**src/rtl/clock_mode_ctrl_pkg.sv**
```systemverilog
// Shared definitions for the clock mode controller: command mode encodings,
// command FSM states, default accepted year range and the calendar helper
// used to validate manual set-date requests.
package clock_pkg;

    localparam int unsigned DEF_YEAR_MIN = 2020;
    localparam int unsigned DEF_YEAR_MAX = 2025;

    // Values 0 and 5-7 on cmd_mode are illegal and are rejected.
    typedef enum logic [2:0] {
        MODE_12H   = 3'd1,
        MODE_24H   = 3'd2,
        MODE_SET   = 3'd3,
        MODE_ALARM = 3'd4
    } mode_t;

    typedef enum logic [1:0] {
        ST_IDLE,
        ST_CHECK,
        ST_LOAD,
        ST_ERR
    } state_t;

    // Returns 0 for an out-of-range month so any day fails the bound check.
    function automatic logic [4:0] days_in_month(input logic [3:0]  month,
                                                 input logic [11:0] year);
        logic leap;
        leap = (((year % 12'd4) == 12'd0) && ((year % 12'd100) != 12'd0))
               || ((year % 12'd400) == 12'd0);
        case (month)
            4'd2:                         days_in_month = leap ? 5'd29 : 5'd28;
            4'd4, 4'd6, 4'd9, 4'd11:      days_in_month = 5'd30;
            4'd1, 4'd3, 4'd5, 4'd7,
            4'd8, 4'd10, 4'd12:           days_in_month = 5'd31;
            default:                      days_in_month = 5'd0;
        endcase
    endfunction

endpackage

```
**src/rtl/clock_mode_ctrl_alarm_timer.sv**
```systemverilog
// Countdown alarm: counts seconds down from an armed value, then rings for
// RING_SECS seconds or until acknowledged.
// Ports:
//   clk, reset  - clock, asynchronous active-high reset
//   arm         - one-cycle pulse: (re)start countdown from arm_secs, stop ring
//   arm_secs    - countdown length in seconds (non-zero when arm is pulsed)
//   sec_tick    - one-cycle pulse per elapsed second
//   ack         - silences an active ring; ignored otherwise
//   armed       - countdown in progress
//   ring        - alarm sounding
module alarm_timer #(
    parameter int unsigned RING_SECS = 30
) (
    input  logic        clk,
    input  logic        reset,
    input  logic        arm,
    input  logic [15:0] arm_secs,
    input  logic        sec_tick,
    input  logic        ack,
    output logic        armed,
    output logic        ring
);

    localparam int unsigned RING_W = $clog2(RING_SECS + 1);

    logic [15:0]       count;
    logic [RING_W-1:0] ring_cnt;

    // armed and ring are mutually exclusive, so the branches never compete;
    // arm takes priority over a tick arriving in the same cycle.
    always_ff @(posedge clk or posedge reset) begin
        if (reset) begin
            count    <= '0;
            ring_cnt <= '0;
            armed    <= 1'b0;
            ring     <= 1'b0;
        end else if (arm) begin
            count    <= arm_secs;
            ring_cnt <= '0;
            armed    <= 1'b1;
            ring     <= 1'b0;
        end else if (armed) begin
            if (sec_tick) begin
                if (count == 16'd1) begin
                    count    <= '0;
                    armed    <= 1'b0;
                    ring     <= 1'b1;
                    ring_cnt <= RING_W'(RING_SECS);
                end else begin
                    count <= count - 16'd1;
                end
            end
        end else if (ring) begin
            if (ack) begin
                ring     <= 1'b0;
                ring_cnt <= '0;
            end else if (sec_tick) begin
                if (ring_cnt == RING_W'(1)) begin
                    ring     <= 1'b0;
                    ring_cnt <= '0;
                end else begin
                    ring_cnt <= ring_cnt - RING_W'(1);
                end
            end
        end
    end

endmodule

```
**src/rtl/clock_mode_ctrl.sv**
```systemverilog
// Command-driven controller in front of the timekeeping core. Accepts mode
// commands, validates set-time/date requests and issues a one-cycle load
// strobe with a registered set bus; owns 12/24 h display formatting and the
// minutes-based countdown alarm.
// Ports:
//   clk, reset              - clock, asynchronous active-high reset
//   sec_tick                - one pulse per second from the core
//   cmd_valid / cmd_ready   - command handshake
//   cmd_mode, cmd_*         - command code and payload fields
//   cur_hour                - live hour from the core (0-23)
//   load, set_*             - load strobe and set bus into the core
//   cmd_err                 - one-cycle pulse on a rejected command
//   fmt_12h, disp_hour, pm  - display format and formatted hour
//   alarm_armed, alarm_ring - alarm status; alarm_ack silences the ring
module clock_mode_ctrl
    import clock_pkg::*;
#(
    parameter int unsigned YEAR_MIN  = DEF_YEAR_MIN,
    parameter int unsigned YEAR_MAX  = DEF_YEAR_MAX,
    parameter int unsigned RING_SECS = 30,
    parameter int unsigned ALARM_W   = 10
) (
    input  logic               clk,
    input  logic               reset,
    input  logic               sec_tick,
    input  logic               cmd_valid,
    output logic               cmd_ready,
    input  logic [2:0]         cmd_mode,
    input  logic [4:0]         cmd_hour,
    input  logic [5:0]         cmd_min,
    input  logic [5:0]         cmd_sec,
    input  logic [4:0]         cmd_day,
    input  logic [3:0]         cmd_month,
    input  logic [11:0]        cmd_year,
    input  logic [ALARM_W-1:0] cmd_alarm_min,
    input  logic [4:0]         cur_hour,
    output logic               load,
    output logic [4:0]         set_hour,
    output logic [5:0]         set_min,
    output logic [5:0]         set_sec,
    output logic [4:0]         set_day,
    output logic [3:0]         set_month,
    output logic [11:0]        set_year,
    output logic               cmd_err,
    output logic               fmt_12h,
    output logic [4:0]         disp_hour,
    output logic               pm,
    output logic               alarm_armed,
    output logic               alarm_ring,
    input  logic               alarm_ack
);

    state_t state, next_state;

    logic [2:0]         hold_mode;
    logic [4:0]         hold_hour;
    logic [5:0]         hold_min;
    logic [5:0]         hold_sec;
    logic [4:0]         hold_day;
    logic [3:0]         hold_month;
    logic [11:0]        hold_year;
    logic [ALARM_W-1:0] hold_alarm_min;

    logic        capture;
    logic        set_update;
    logic        fmt_set;
    logic        fmt_clr;
    logic        arm;
    logic [15:0] arm_secs;
    logic [4:0]  day_max;
    logic        set_ok;

    always_comb begin
        day_max = days_in_month(hold_month, hold_year);
        set_ok  = (hold_hour < 5'd24) && (hold_min < 6'd60) && (hold_sec < 6'd60)
                  && (hold_month >= 4'd1) && (hold_month <= 4'd12)
                  && (hold_day >= 5'd1) && (hold_day <= day_max)
                  && (hold_year >= 12'(YEAR_MIN)) && (hold_year <= 12'(YEAR_MAX));
    end

    assign arm_secs = 16'(hold_alarm_min) * 16'd60;

    always_ff @(posedge clk or posedge reset) begin
        if (reset) begin
            state <= ST_IDLE;
        end else begin
            state <= next_state;
        end
    end

    always_comb begin
        next_state = state;
        cmd_ready  = 1'b0;
        load       = 1'b0;
        cmd_err    = 1'b0;
        capture    = 1'b0;
        set_update = 1'b0;
        fmt_set    = 1'b0;
        fmt_clr    = 1'b0;
        arm        = 1'b0;
        case (state)
            ST_IDLE: begin
                cmd_ready = 1'b1;
                if (cmd_valid) begin
                    capture    = 1'b1;
                    next_state = ST_CHECK;
                end
            end
            ST_CHECK: begin
                next_state = ST_IDLE;
                case (hold_mode)
                    MODE_12H: fmt_set = 1'b1;
                    MODE_24H: fmt_clr = 1'b1;
                    MODE_SET: begin
                        if (set_ok) begin
                            set_update = 1'b1;
                            next_state = ST_LOAD;
                        end else begin
                            next_state = ST_ERR;
                        end
                    end
                    MODE_ALARM: begin
                        if (hold_alarm_min == '0) begin
                            next_state = ST_ERR;
                        end else begin
                            arm = 1'b1;
                        end
                    end
                    default: next_state = ST_ERR;
                endcase
            end
            ST_LOAD: begin
                load       = 1'b1;
                next_state = ST_IDLE;
            end
            ST_ERR: begin
                cmd_err    = 1'b1;
                next_state = ST_IDLE;
            end
            default: next_state = ST_IDLE;
        endcase
    end

    always_ff @(posedge clk or posedge reset) begin
        if (reset) begin
            hold_mode      <= '0;
            hold_hour      <= '0;
            hold_min       <= '0;
            hold_sec       <= '0;
            hold_day       <= '0;
            hold_month     <= '0;
            hold_year      <= '0;
            hold_alarm_min <= '0;
        end else if (capture) begin
            hold_mode      <= cmd_mode;
            hold_hour      <= cmd_hour;
            hold_min       <= cmd_min;
            hold_sec       <= cmd_sec;
            hold_day       <= cmd_day;
            hold_month     <= cmd_month;
            hold_year      <= cmd_year;
            hold_alarm_min <= cmd_alarm_min;
        end
    end

    // The set bus is updated on entry to LOAD so it is already valid while
    // load is high, and it holds afterwards.
    always_ff @(posedge clk or posedge reset) begin
        if (reset) begin
            set_hour  <= '0;
            set_min   <= '0;
            set_sec   <= '0;
            set_day   <= 5'd1;
            set_month <= 4'd1;
            set_year  <= 12'(YEAR_MIN);
        end else if (set_update) begin
            set_hour  <= hold_hour;
            set_min   <= hold_min;
            set_sec   <= hold_sec;
            set_day   <= hold_day;
            set_month <= hold_month;
            set_year  <= hold_year;
        end
    end

    always_ff @(posedge clk or posedge reset) begin
        if (reset) begin
            fmt_12h <= 1'b0;
        end else if (fmt_set) begin
            fmt_12h <= 1'b1;
        end else if (fmt_clr) begin
            fmt_12h <= 1'b0;
        end
    end

    always_ff @(posedge clk or posedge reset) begin
        if (reset) begin
            disp_hour <= '0;
            pm        <= 1'b0;
        end else if (fmt_12h) begin
            if (cur_hour == 5'd0) begin
                disp_hour <= 5'd12;
            end else if (cur_hour > 5'd12) begin
                disp_hour <= cur_hour - 5'd12;
            end else begin
                disp_hour <= cur_hour;
            end
            pm <= (cur_hour >= 5'd12);
        end else begin
            disp_hour <= cur_hour;
            pm        <= 1'b0;
        end
    end

    alarm_timer #(
        .RING_SECS (RING_SECS)
    ) u_alarm_timer (
        .clk      (clk),
        .reset    (reset),
        .arm      (arm),
        .arm_secs (arm_secs),
        .sec_tick (sec_tick),
        .ack      (alarm_ack),
        .armed    (alarm_armed),
        .ring     (alarm_ring)
    );

endmodule

```
**config.mk**
```make
export PLATFORM = asap7
export DESIGN_NAME = clock_mode_ctrl
export DESIGN_NICKNAME = d
export VERILOG_FILES = /design/src/rtl/clock_mode_ctrl_pkg.sv /design/src/rtl/clock_mode_ctrl_alarm_timer.sv /design/src/rtl/clock_mode_ctrl.sv
export SDC_FILE = /design/constraint.sdc
export NUM_CORES = 1
export LEC_CHECK = 0
export ABC_CLOCK_PERIOD_IN_PS = 740
export BUFFER_PORTS_ARGS = -buffer_cell BUFx2_ASAP7_75t_R
export CORE_ASPECT_RATIO = 0.9
export CORE_UTILIZATION = 35
export CORNER = TC
export CTS_CLUSTER_SIZE = 40
export DETAILED_ROUTE_END_ITERATION = 6
export PLACE_DENSITY_LB_ADDON = 0.3
export SYNTH_ARGS = -nofsm -noshare
export SYNTH_HDL_FRONTEND = slang
export SYNTH_HIERARCHICAL = 1
export SYNTH_MINIMUM_KEEP_SIZE = 0
export SYNTH_SLANG_ARGS = --single-unit
```
**constraint.sdc**
```tcl
# times in ps, capacitances in fF
create_clock -name clk -period 740 [get_ports clk]
set_clock_uncertainty 15 [all_clocks]
set_input_delay 148 -clock clk [delete_from_list [all_inputs] [get_ports clk]]
set_output_delay 148 -clock clk [all_outputs]
set_load 2 [all_outputs]
```
-- Yosys cells after proc, flatten, opt, wreduce, memory -nomap -nowiden
Index checks and enable logic that the tools add are counted.
- input bits: 61
- output and inout port bits: 50
- register bits after elaboration: 121
- reductions and logical operators: 27
- multiplexer cells: 52
- equal/unequal tests: 25
- multiply operators: 1
- $lt $le $gt $ge: 11
- add/subtract/negate cells: 3
- div/mod/pow operators: 2
- operators by type and width (kind ; number):
    16-bit two-way mux ; 4
    5-bit two-way mux ; 11
    1-bit two-way mux ; 32
    12-bit logical NOT ; 2
    4-bit == test, second input constant ; 5
    16-bit by 1-bit == test with 1-bit output, second input constant ; 1
    4-bit by 3-bit == test with 1-bit output, second input constant ; 4
    16-bit by 1-bit subtractor with 16-bit output, second input constant ; 1
    5-bit case mux with 3 select lines ; 1
    10-bit by 4-bit multiplier with 14-bit output, second input constant ; 1
    12-bit by 11-bit greater-or-equal comparator with 1-bit output, second input constant ; 1
    12-bit by 11-bit <= comparator with 1-bit output, second input constant ; 1
    6-bit < comparator, second input constant ; 2
    12-bit by 7-bit modulo with 12-bit output, second input constant ; 1
    12-bit by 9-bit modulo with 12-bit output, second input constant ; 1
    2-bit case mux with 3 select lines ; 2
    12-bit nonzero test ; 1
    10-bit logical NOT ; 1
    1-bit logical AND ; 9
    4-bit by 2-bit == test with 1-bit output, second input constant ; 2
    7-bit OR reduction ; 1
    3-bit by 2-bit == test with 1-bit output, second input constant ; 2
    3-bit inequality test, second input constant ; 2
    2-bit nonzero test ; 3
    26 further kinds ; 30

-- Longest topological paths before layout
Gate-level depths: netlist of run 1.
- depth after elaboration: 13
- mapped depth: 19
- depth with buffers taken out: 19

-- Cells and area by module
Netlist of run 1, hierarchy kept.
- modules (own cells, without submodules) (module ; cells an instance ; instances ; area an instance (sq um)):
    clock_mode_ctrl ; 653 ; 1 ; 90.760
    alarm_timer ; 143 ; 1 ; 21.403

-- Worst setup path before layout of run 1
Ideal clock, no wire load.
- path type: reg-to-reg
- start: reg hold_alarm_min[3]
- end: reg u_alarm_timer.count[14]
- arrival time: 564.2 ps
- stages on the path, launching flop included: 20
- path buffers: 0
- required time: 705.2 ps
- setup slack: 141.0 ps
- cell sequence: DFFASRHQNx1 > INVx1 > FAx1 > INVx1 > FAx1 > INVx1 > FAx1 > INVx1 > FAx1 > MAJx2 > MAJx2 > INVx1 > FAx1 > INVx1 > FAx1 > INVx1 > AO22x1 > XOR2x2 > AND2x2 > AO21x1
- elaborated cells on any way between the ends: 9
- RTL lines (what ; line ; RTL):
    from (decl) ; clock_mode_ctrl.sv:62 ; logic [ALARM_W-1:0] hold_alarm_min;
    from (signal assigned) ; clock_mode_ctrl.sv:162 ; hold_alarm_min <= cmd_alarm_min;
    10-bit by 4-bit multiplier with 14-bit output ; clock_mode_ctrl.sv:81 ; assign arm_secs = 16'(hold_alarm_min) * 16'd60;
    named net arm_secs[14] ; clock_mode_ctrl.sv:69 ; logic [15:0] arm_secs;
    16-bit two-way mux ; clock_mode_ctrl_alarm_timer.sv:37 ; end else if (arm) begin
    to (signal assigned) ; clock_mode_ctrl_alarm_timer.sv:38 ; count <= arm_secs;
    to (signal assigned) ; clock_mode_ctrl_alarm_timer.sv:50 ; count <= count - 16'd1;
    to (decl) ; clock_mode_ctrl_alarm_timer.sv:26 ; logic [15:0] count;
The timed path passes the listed nets, and every way through them passes these cells.
A chain may end at the register's enable or synchronous reset.

-- Final worst setup path of run 1
- start: reg hold_year[11]
- end: reg set_min[2]
- word-level cells in the longest chain between the ends: 13
- elaborated cells on any way between the ends: 17
- RTL lines (what ; line ; RTL):
    from (decl) ; clock_mode_ctrl.sv:61 ; logic [11:0] hold_year;
    from (signal assigned) ; clock_mode_ctrl.sv:161 ; hold_year <= cmd_year;
    12-bit by 7-bit modulo with 12-bit output ; clock_mode_ctrl_pkg.sv:28 ; leap = (((year % 12'd4) == 12'd0) && ((year % 12'd100) != 12'd0))
    12-bit nonzero test ; clock_mode_ctrl_pkg.sv:28 ;
    1-bit logical AND ; clock_mode_ctrl_pkg.sv:28 ;
    1-bit logical OR ; clock_mode_ctrl_pkg.sv:29 ; || ((year % 12'd400) == 12'd0);
    1-bit two-way mux ; clock_mode_ctrl_pkg.sv:31 ; 4'd2: days_in_month = leap ? 5'd29 : 5'd28;
    5-bit case mux with 3 select lines ; clock_mode_ctrl_pkg.sv:30 ; case (month)
    5-bit <= comparator ; clock_mode_ctrl.sv:77 ; && (hold_day >= 5'd1) && (hold_day <= day_max)
    1-bit logical AND ; clock_mode_ctrl.sv:77 ;
    1-bit logical AND ; clock_mode_ctrl.sv:78 ; && (hold_year >= 12'(YEAR_MIN)) && (hold_year <= 12'(YEAR_MAX));
    1-bit logical AND (*) ; clock_mode_ctrl.sv:78 ;
    1-bit two-way mux (*) ; clock_mode_ctrl.sv:115 ; if (set_ok) begin
    1-bit two-way mux (*) ; clock_mode_ctrl.sv:111 ; case (hold_mode)
    1-bit two-way mux (*) ; clock_mode_ctrl.sv:101 ; case (state)
    to (signal assigned) ; clock_mode_ctrl.sv:178 ; set_min <= hold_min;
    to (decl) ; clock_mode_ctrl.sv:39 ; output logic [5:0] set_min,
Mark *: on every way between the ends. The rest lies on a longest branch, timed or not.

==> flow_metrics.env, run 1 <==
export IMPL_io_pins=111
export IMPL_wl_per_cell_um=1.98
export IMPL_grt_pass1_vias=7102
export IMPL_multi_input_area_um2=56.6
export IMPL_crit_type="reg -> reg"
export IMPL_dp_cells=1114
export IMPL_num_rows=62
export IMPL_synthTopCellsByArea="DFFASRHQNx1 41%, OA21x2 6.9%, AO21x1 5.1%, AND3x1 4.4%, INVx1 4.4%"
export IMPL_drcViolationCount=0
export IMPL_final_cells=1146
export IMPL_finalCritPeriodShare_pct=86.8
export IMPL_synth_cells=796
export IMPL_cts_buffers=17
export IMPL_cp_end_kind="flip-flop"
export IMPL_dr_pass1_iters=4
export IMPL_fin_setup_tns_ps=0
export IMPL_cap_violations=0
export IMPL_hpwl_um=1630
export IMPL_cts_sinks=121
export IMPL_cp_start_kind="flip-flop"
export IMPL_yosys_top_cells_count="121 x DFFASRHQNx1, 114 x INVx1, 76 x OA21x2"
export IMPL_p_total_mw=1.50
export IMPL_setup_ws_ps=97.7
export IMPL_die_h_um=19.0
export IMPL_period_minus_slack_ps=642
export IMPL_m4_usage_pct=2.41
export IMPL_track_usage_pct=7.13
export IMPL_top_usage_layer="M2"
export IMPL_die_width_um=20.9
export IMPL_ant_nets=0
export IMPL_cts_tree="done"
export IMPL_grt_max_degree=63
export IMPL_start_util_pct=35.7
export IMPL_outcome="finished clean"
export IMPL_netlist_cell_type_count=52
export IMPL_port_buffers=110
export IMPL_fin_nets=1089
export IMPL_slew_headroom_pct=38.9
export IMPL_worstPathCellList="NOR2x1 > OA211x2 > OA22x2 > AO21x2 > AO221x1 > NAND3x2 > AO21x1 > XNOR2x2 > OA211x2 > OA21x2 > OR3x1 > AOI21x1 > OAI21x1 > BUFx6f > AOI21x1"
export IMPL_cts_root_buf="BUFx4"
export IMPL_dp_slack_ps=102
export IMPL_max_vdd_ir_drop_uv=3830
export IMPL_yosysTopAreaCellShare_pct=40.9
export IMPL_ys_warnings_count=33
export IMPL_p_int_mw=0.853
export IMPL_register_area_um2=45.9
export IMPL_gr_total_overflow=0
export IMPL_die_area_um2=396
export IMPL_slew_violations=0
export IMPL_syn_avg_cell_area_um2=0.141
export IMPL_rsz0062_at_grt="false"
export IMPL_async_flop_share_pct=100
export IMPL_yosysTopAreaCell="DFFASRHQNx1"
export IMPL_ys_seq_area_share_pct=40.9
export IMPL_ys_ff_latch=121
export IMPL_power_frac_seq_pct=23.9
export IMPL_hold_violations=0
export IMPL_critPathBufInv=1
export IMPL_use_m2_pct=17.3
export IMPL_postCtsHoldBufs=0
export IMPL_drt_iter0_drc=238
export IMPL_hold_path_class="reg -> reg"
export IMPL_clockBufferDepth=2
export IMPL_critPathMaxFanout=30
export IMPL_core_area_um2=315
export IMPL_gp_congestion=0.556
export IMPL_cp_slowest_cell="DFFASRHQNx1"
export IMPL_post_cts_setup_buffer_count=0
export IMPL_cts_resized=0
export IMPL_synth_flop_cell="DFFASRHQNx1"
export IMPL_synth_most_common_cell="DFFASRHQNx1"
export IMPL_power_frac_comb_pct=62.0
export IMPL_worst_pin_slew_ps=196
export IMPL_drive_above_1_share_pct=33.0
export IMPL_viasPerCell=6.69
export IMPL_finalSetupViolations=0
export IMPL_grt_pass1_wl_um=3660
export IMPL_fmax_mhz=1560
export IMPL_switching_share_pct=42.9
export IMPL_p_clk_share_pct=14.1
export IMPL_crit_family="compound AO/OA/AOI/OAI gates"
export IMPL_worstPathArrival_ps=690
export IMPL_worst_endpoint_required_ps=787
export IMPL_vias=7662
export IMPL_syn_to_final_growth_pct=16.3
export IMPL_clock_latency_ps=84
export IMPL_power_density_mw_per_mm2=11500
export IMPL_cpPeakStageDelay_ps=115
export IMPL_grtUsagem3_pct=13.5
export IMPL_fillers=1599
export IMPL_syn_cell_area_um2=112
export IMPL_leakage_nw=92.1
export IMPL_netSwitchingPower_mw=0.642
export IMPL_wirelength_um=2270
export IMPL_antennaDiodeCount=0
export IMPL_cts_max_level=4
export IMPL_clk_pin_slew_ps=16
## metrics by stage
stage | instance area (um^2) | utilization, % | hold slack [ps]
2_1_floorplan | 117 | - | 41.1
3_3_place_gp | 125 | 39.8 | 43.1
3_5_place_dp | 125 | 39.8 | 43.0
4_1_cts | 130 | 41.5 | 43.0
5_1_grt | 130 | 41.5 | 43.9
6_report | 130 | 41.5 | 42.3
## worst paths after layout
kind	depth (start not counted)	slack (ps)	from	to
worst min register to register	1	42	set_year[2]	set_year[2]
min in group asynchronous	2	87	reset	disp_hour[4]
worst min-delay path	1	42	set_year[2]	set_year[2]
worst max-delay path	15	98	hold_year[11]	set_min[2]
max in group asynchronous	3	451	reset	set_month[0]
worst max register to register	15	98	hold_year[11]	set_min[2]
## logic make-up after synthesis
| group | count (synthesis) | share of synthesized area [%] |
|---|---|---|
| AO/OA/AOI/OAI | 230 | 22.2 |
| adder cells (fa/ha/maj) | 24 | 4.04 |
| XOR/XNOR | 32 | 4.60 |
| buffers and inverters | 156 | 8.50 |
| AND/OR/NAND/NOR | 230 | 19.6 |
| flip-flops | 121 | 40.9 |
| other | 3 | 0.117 |
## cells in the final DEF (no fill, tap or decap), types with 7 or more instances in the layout
| cell | instances |
|---|---|
| OA21x2 | 76 |
| TIEHIx1 | 121 |
| NOR2x1 | 12 |
| FAx1 | 19 |
| XNOR2x2 | 25 |
| OR4x1 | 7 |
| OR2x2 | 7 |
| AND4x1 | 15 |
| DFFASRHQNx1 | 121 |
| AND3x1 | 57 |
| BUFx2 | 111 |
| OAI21x1 | 12 |
| AO21x1 | 66 |
| BUFx10 | 18 |
| AND2x2 | 36 |
| AO21x2 | 8 |
| OA211x2 | 7 |
| AOI21x1 | 37 |
| NAND2x1 | 54 |
| OR3x1 | 18 |
| INVx1 | 113 |
## cell type report
class	count	area share (%)
multi-input combinational	516	43.4
sequential	121	35.2
timing repair buffer	113	6.48
tie	123	4.12
inverter	117	4.01
clock buffer	21	3.08
tap	124	2.77
clock inverter	11	0.961
## power by group through the flow
| stage | logic [mW] | registers [mW] | clock network, mW |
|---|---|---|---|
| after CTS | 0.931 | 0.357 | 0.214 |
| final | 0.927 | 0.357 | 0.211 |
| after global placement | 0.928 | 0.360 | 0 |
| after floorplan | 0.908 | 0.332 | 0 |
| after global routing | 0.977 | 0.365 | 0.221 |
| after detailed placement | 0.930 | 0.361 | 0 |
## layer usage
metal  part of all wire (%)  vias to the layer above  wire length (um)
M3                       48                      375              1080
M2                       41                     4287               929
M7                        0                        -                 0
M4                      7.8                       71               176
M6                        0                        0                 0
M5                      3.5                        0                79
M1                        -                     2929                 -
## sequential cells by signal (all words and copies together), names as in the netlist, 3 cells and up
signal and cells:
hold_hour 5, hold_year 12, hold_month 4, u_alarm_timer/count 16, set_min 6, hold_day 5
u_alarm_timer/ring_cnt 5, set_month 4, set_year 12, hold_min 6, disp_hour 5, hold_mode 3
set_hour 5, set_sec 6, hold_alarm_min 10, hold_sec 6, set_day 5
Note: power is estimated with default switching activity, not from simulation.
==> run 2, diff against run 1 <==
==> constraint.sdc (replaced) <==
# times in ps, capacitances in fF
create_clock -name clk -period 740 [get_ports clk]
set_clock_uncertainty 15 [all_clocks]
set_input_delay 0 -clock clk [delete_from_list [all_inputs] [get_ports clk]]
set_output_delay 0 -clock clk [all_outputs]
set_load 2 [all_outputs]
==> flow_metrics.env, run 2 (synthesis results as in run 1) <==
export IMPL_drcViolationCount=0
export IMPL_cp_slowest_cell="DFFASRHQNx1"
export IMPL_layout_commonest_cell="BUFx2"
export IMPL_hold_path_class="in -> reg"
export IMPL_clock_latency_ps=85
export IMPL_max_vdd_ir_drop_uv=3340
export IMPL_fmax_mhz=1550
export IMPL_period_minus_slack_ps=644
export IMPL_largest_register_ffs=16
export IMPL_num_rows=62
export IMPL_core_area_um2=315
export IMPL_final_area_um2=154
export IMPL_dr_max_layer_used="M5"
export IMPL_antennaDiodeCount=0
export IMPL_ant_nets=0
export IMPL_cp_start_kind="flip-flop"
export IMPL_dr_pass1_iters=3
export IMPL_track_usage_pct=7.70
export IMPL_postCtsHoldBufs=232
export IMPL_cts_tree="done"
export IMPL_gp_congestion=0.560
export IMPL_critPathLaunch="hold_year[10]"
export IMPL_cp_end_kind="flip-flop"
export IMPL_crit_type="reg -> reg"
export IMPL_worstPathArrival_ps=692
export IMPL_grt_max_degree=59
export IMPL_grt_pass1_vias=8458
export IMPL_worstPathCellList="NOR2x1 > OA211x2 > OA22x2 > AO21x2 > AO221x1 > NAND3x2 > AO21x1 > XNOR2x2 > OA211x2 > OA21x2 > OR3x1 > AOI21x1 > OAI21x1 > BUFx6f > AOI21x1"
export IMPL_cts_resized=0
export IMPL_fillers=1617
export IMPL_fin_nets=1416
export IMPL_finalCritPeriodShare_pct=87.0
export IMPL_fin_setup_tns_ps=0
export IMPL_hold_violations=0
export IMPL_rsz0062_at_grt="false"
export IMPL_port_buffers=110
export IMPL_cap_violations=0
export IMPL_drive_above_1_share_pct=49.2
export IMPL_vias=9240
export IMPL_finalSetupViolations=0
export IMPL_m3WireLength_um=1300
export IMPL_clk_pin_slew_ps=18
export IMPL_cpPeakStageDelay_ps=113
export IMPL_die_area_um2=396
export IMPL_grt_pass1_wl_um=4050
export IMPL_cts_buffers=17
export IMPL_slew_headroom_pct=32.3
export IMPL_worst_pin_slew_ps=217
export IMPL_viasPerCell=6.27
export IMPL_largest_register="u_alarm_timer/count"
export IMPL_worst_endpoint_required_ps=788
export IMPL_critPathMaxFanout=30
export IMPL_top_regs="u_alarm_timer/count: 16 flops, hold_year: 12 flops, set_year: 12 flops"
export IMPL_drt_iter0_drc=192
export IMPL_wl_m2_um=1000
export IMPL_wl_per_cell_um=1.74
export IMPL_min_from="cmd_year[0]"
export IMPL_route_m4_wl_um=194
export IMPL_power_density_mw_per_mm2=10300
export IMPL_wirelength_um=2570
export IMPL_gr_total_overflow=0
export IMPL_cts_sinks=121
export IMPL_syn_to_final_growth_pct=37.5
export IMPL_cts_root_buf="BUFx4"
export IMPL_r2r_start="hold_year[10]"
export IMPL_layout_common_cells="438 x BUFx2, 121 x DFFASRHQNx1, 121 x TIEHIx1"
export IMPL_hpwl_um=1650
export IMPL_crit_family="compound AO/OA/AOI/OAI gates"
export IMPL_die_h_um=19.0
export IMPL_post_cts_setup_buffer_count=0
export IMPL_outcome="finished clean"
export IMPL_place_area_um2=125
export IMPL_clockBufferDepth=2
export IMPL_leakage_nw=115
export IMPL_start_util_pct=35.7
export IMPL_slew_violations=0
export IMPL_io_pins=111
export IMPL_die_width_um=20.9
export IMPL_critPathBufInv=1
export IMPL_cts_max_level=4
run 2: cell types whose count changed in the layout (fill, tap and decap cells not counted):
cell	before	now
BUFx10	18	17
BUFx2	111	438
BUFx3	0	1
BUFx6f	3	2
BUFx8	1	2
INVx3	6	4
INVx4	1	4
INVx5	4	3
run 2: worst min-delay path, stage by stage:
cell and delay, ps:
BUFx2 15, BUFx2 17, BUFx2 17, BUFx2 17, BUFx2 17, OA21x2 22, BUFx2 17
run 2: where the power goes:
part | switching [mW] | total (mW) | internal (mW)
clock network | 0.0931 | 0.212 | 0.118
logic | 0.481 | 1.03 | 0.544
registers | 0.0965 | 0.358 | 0.261
run 2: cell type report:
cell class	instances	area (um^2)	share of cell area (%)
Clock inverter	11	1.27	0.822
Tap cell	124	3.62	2.34
Inverter	117	5.23	3.39
Tie cell	123	5.38	3.49
Multi-Input combinational cell	516	56.6	36.7
Clock buffer	21	3.99	2.59
Sequential cell	121	45.9	29.7
Timing Repair Buffer	440	32.2	20.9
run 2: per-stage QoR:
step,util [%],power [mW],std cells,hold slack [ps],setup slack (ps)
6_report,49.0,1.59,1473,6.56,95.9
5_1_grt,49.0,1.67,1473,1.60,69.4
4_1_cts,46.8,1.57,1378,-30.0,99.2
3_5_place_dp,39.8,1.29,1114,-5.63,101
3_3_place_gp,39.8,1.29,1114,-5.75,111
2_1_floorplan,-,1.24,916,-25.4,141
run 2: layer usage:
| metal | vias up | global-route usage [%] |
|---|---|---|
| M2 | 5128 | 17.5 |
| M3 | 449 | 15.7 |
| M5 | 0 | 1.95 |
| M4 | 81 | 2.45 |
| M6 | 0 | 0 |
| M1 | 3582 | - |
| M7 | - | 0 |
run 2: final timing paths:
check / endpoint / slack, ps / cells after the start
setup reg to reg: set_sec[4] / 96 / 15
hold / removal: hold_year[0] / 7 / 7
max in group asynchronous: set_year[6] / 527 / 9
min in group asynchronous: set_year[10] / 12 / 8
setup / recovery: set_sec[4] / 96 / 15
hold reg to reg: set_year[2] / 42 / 1
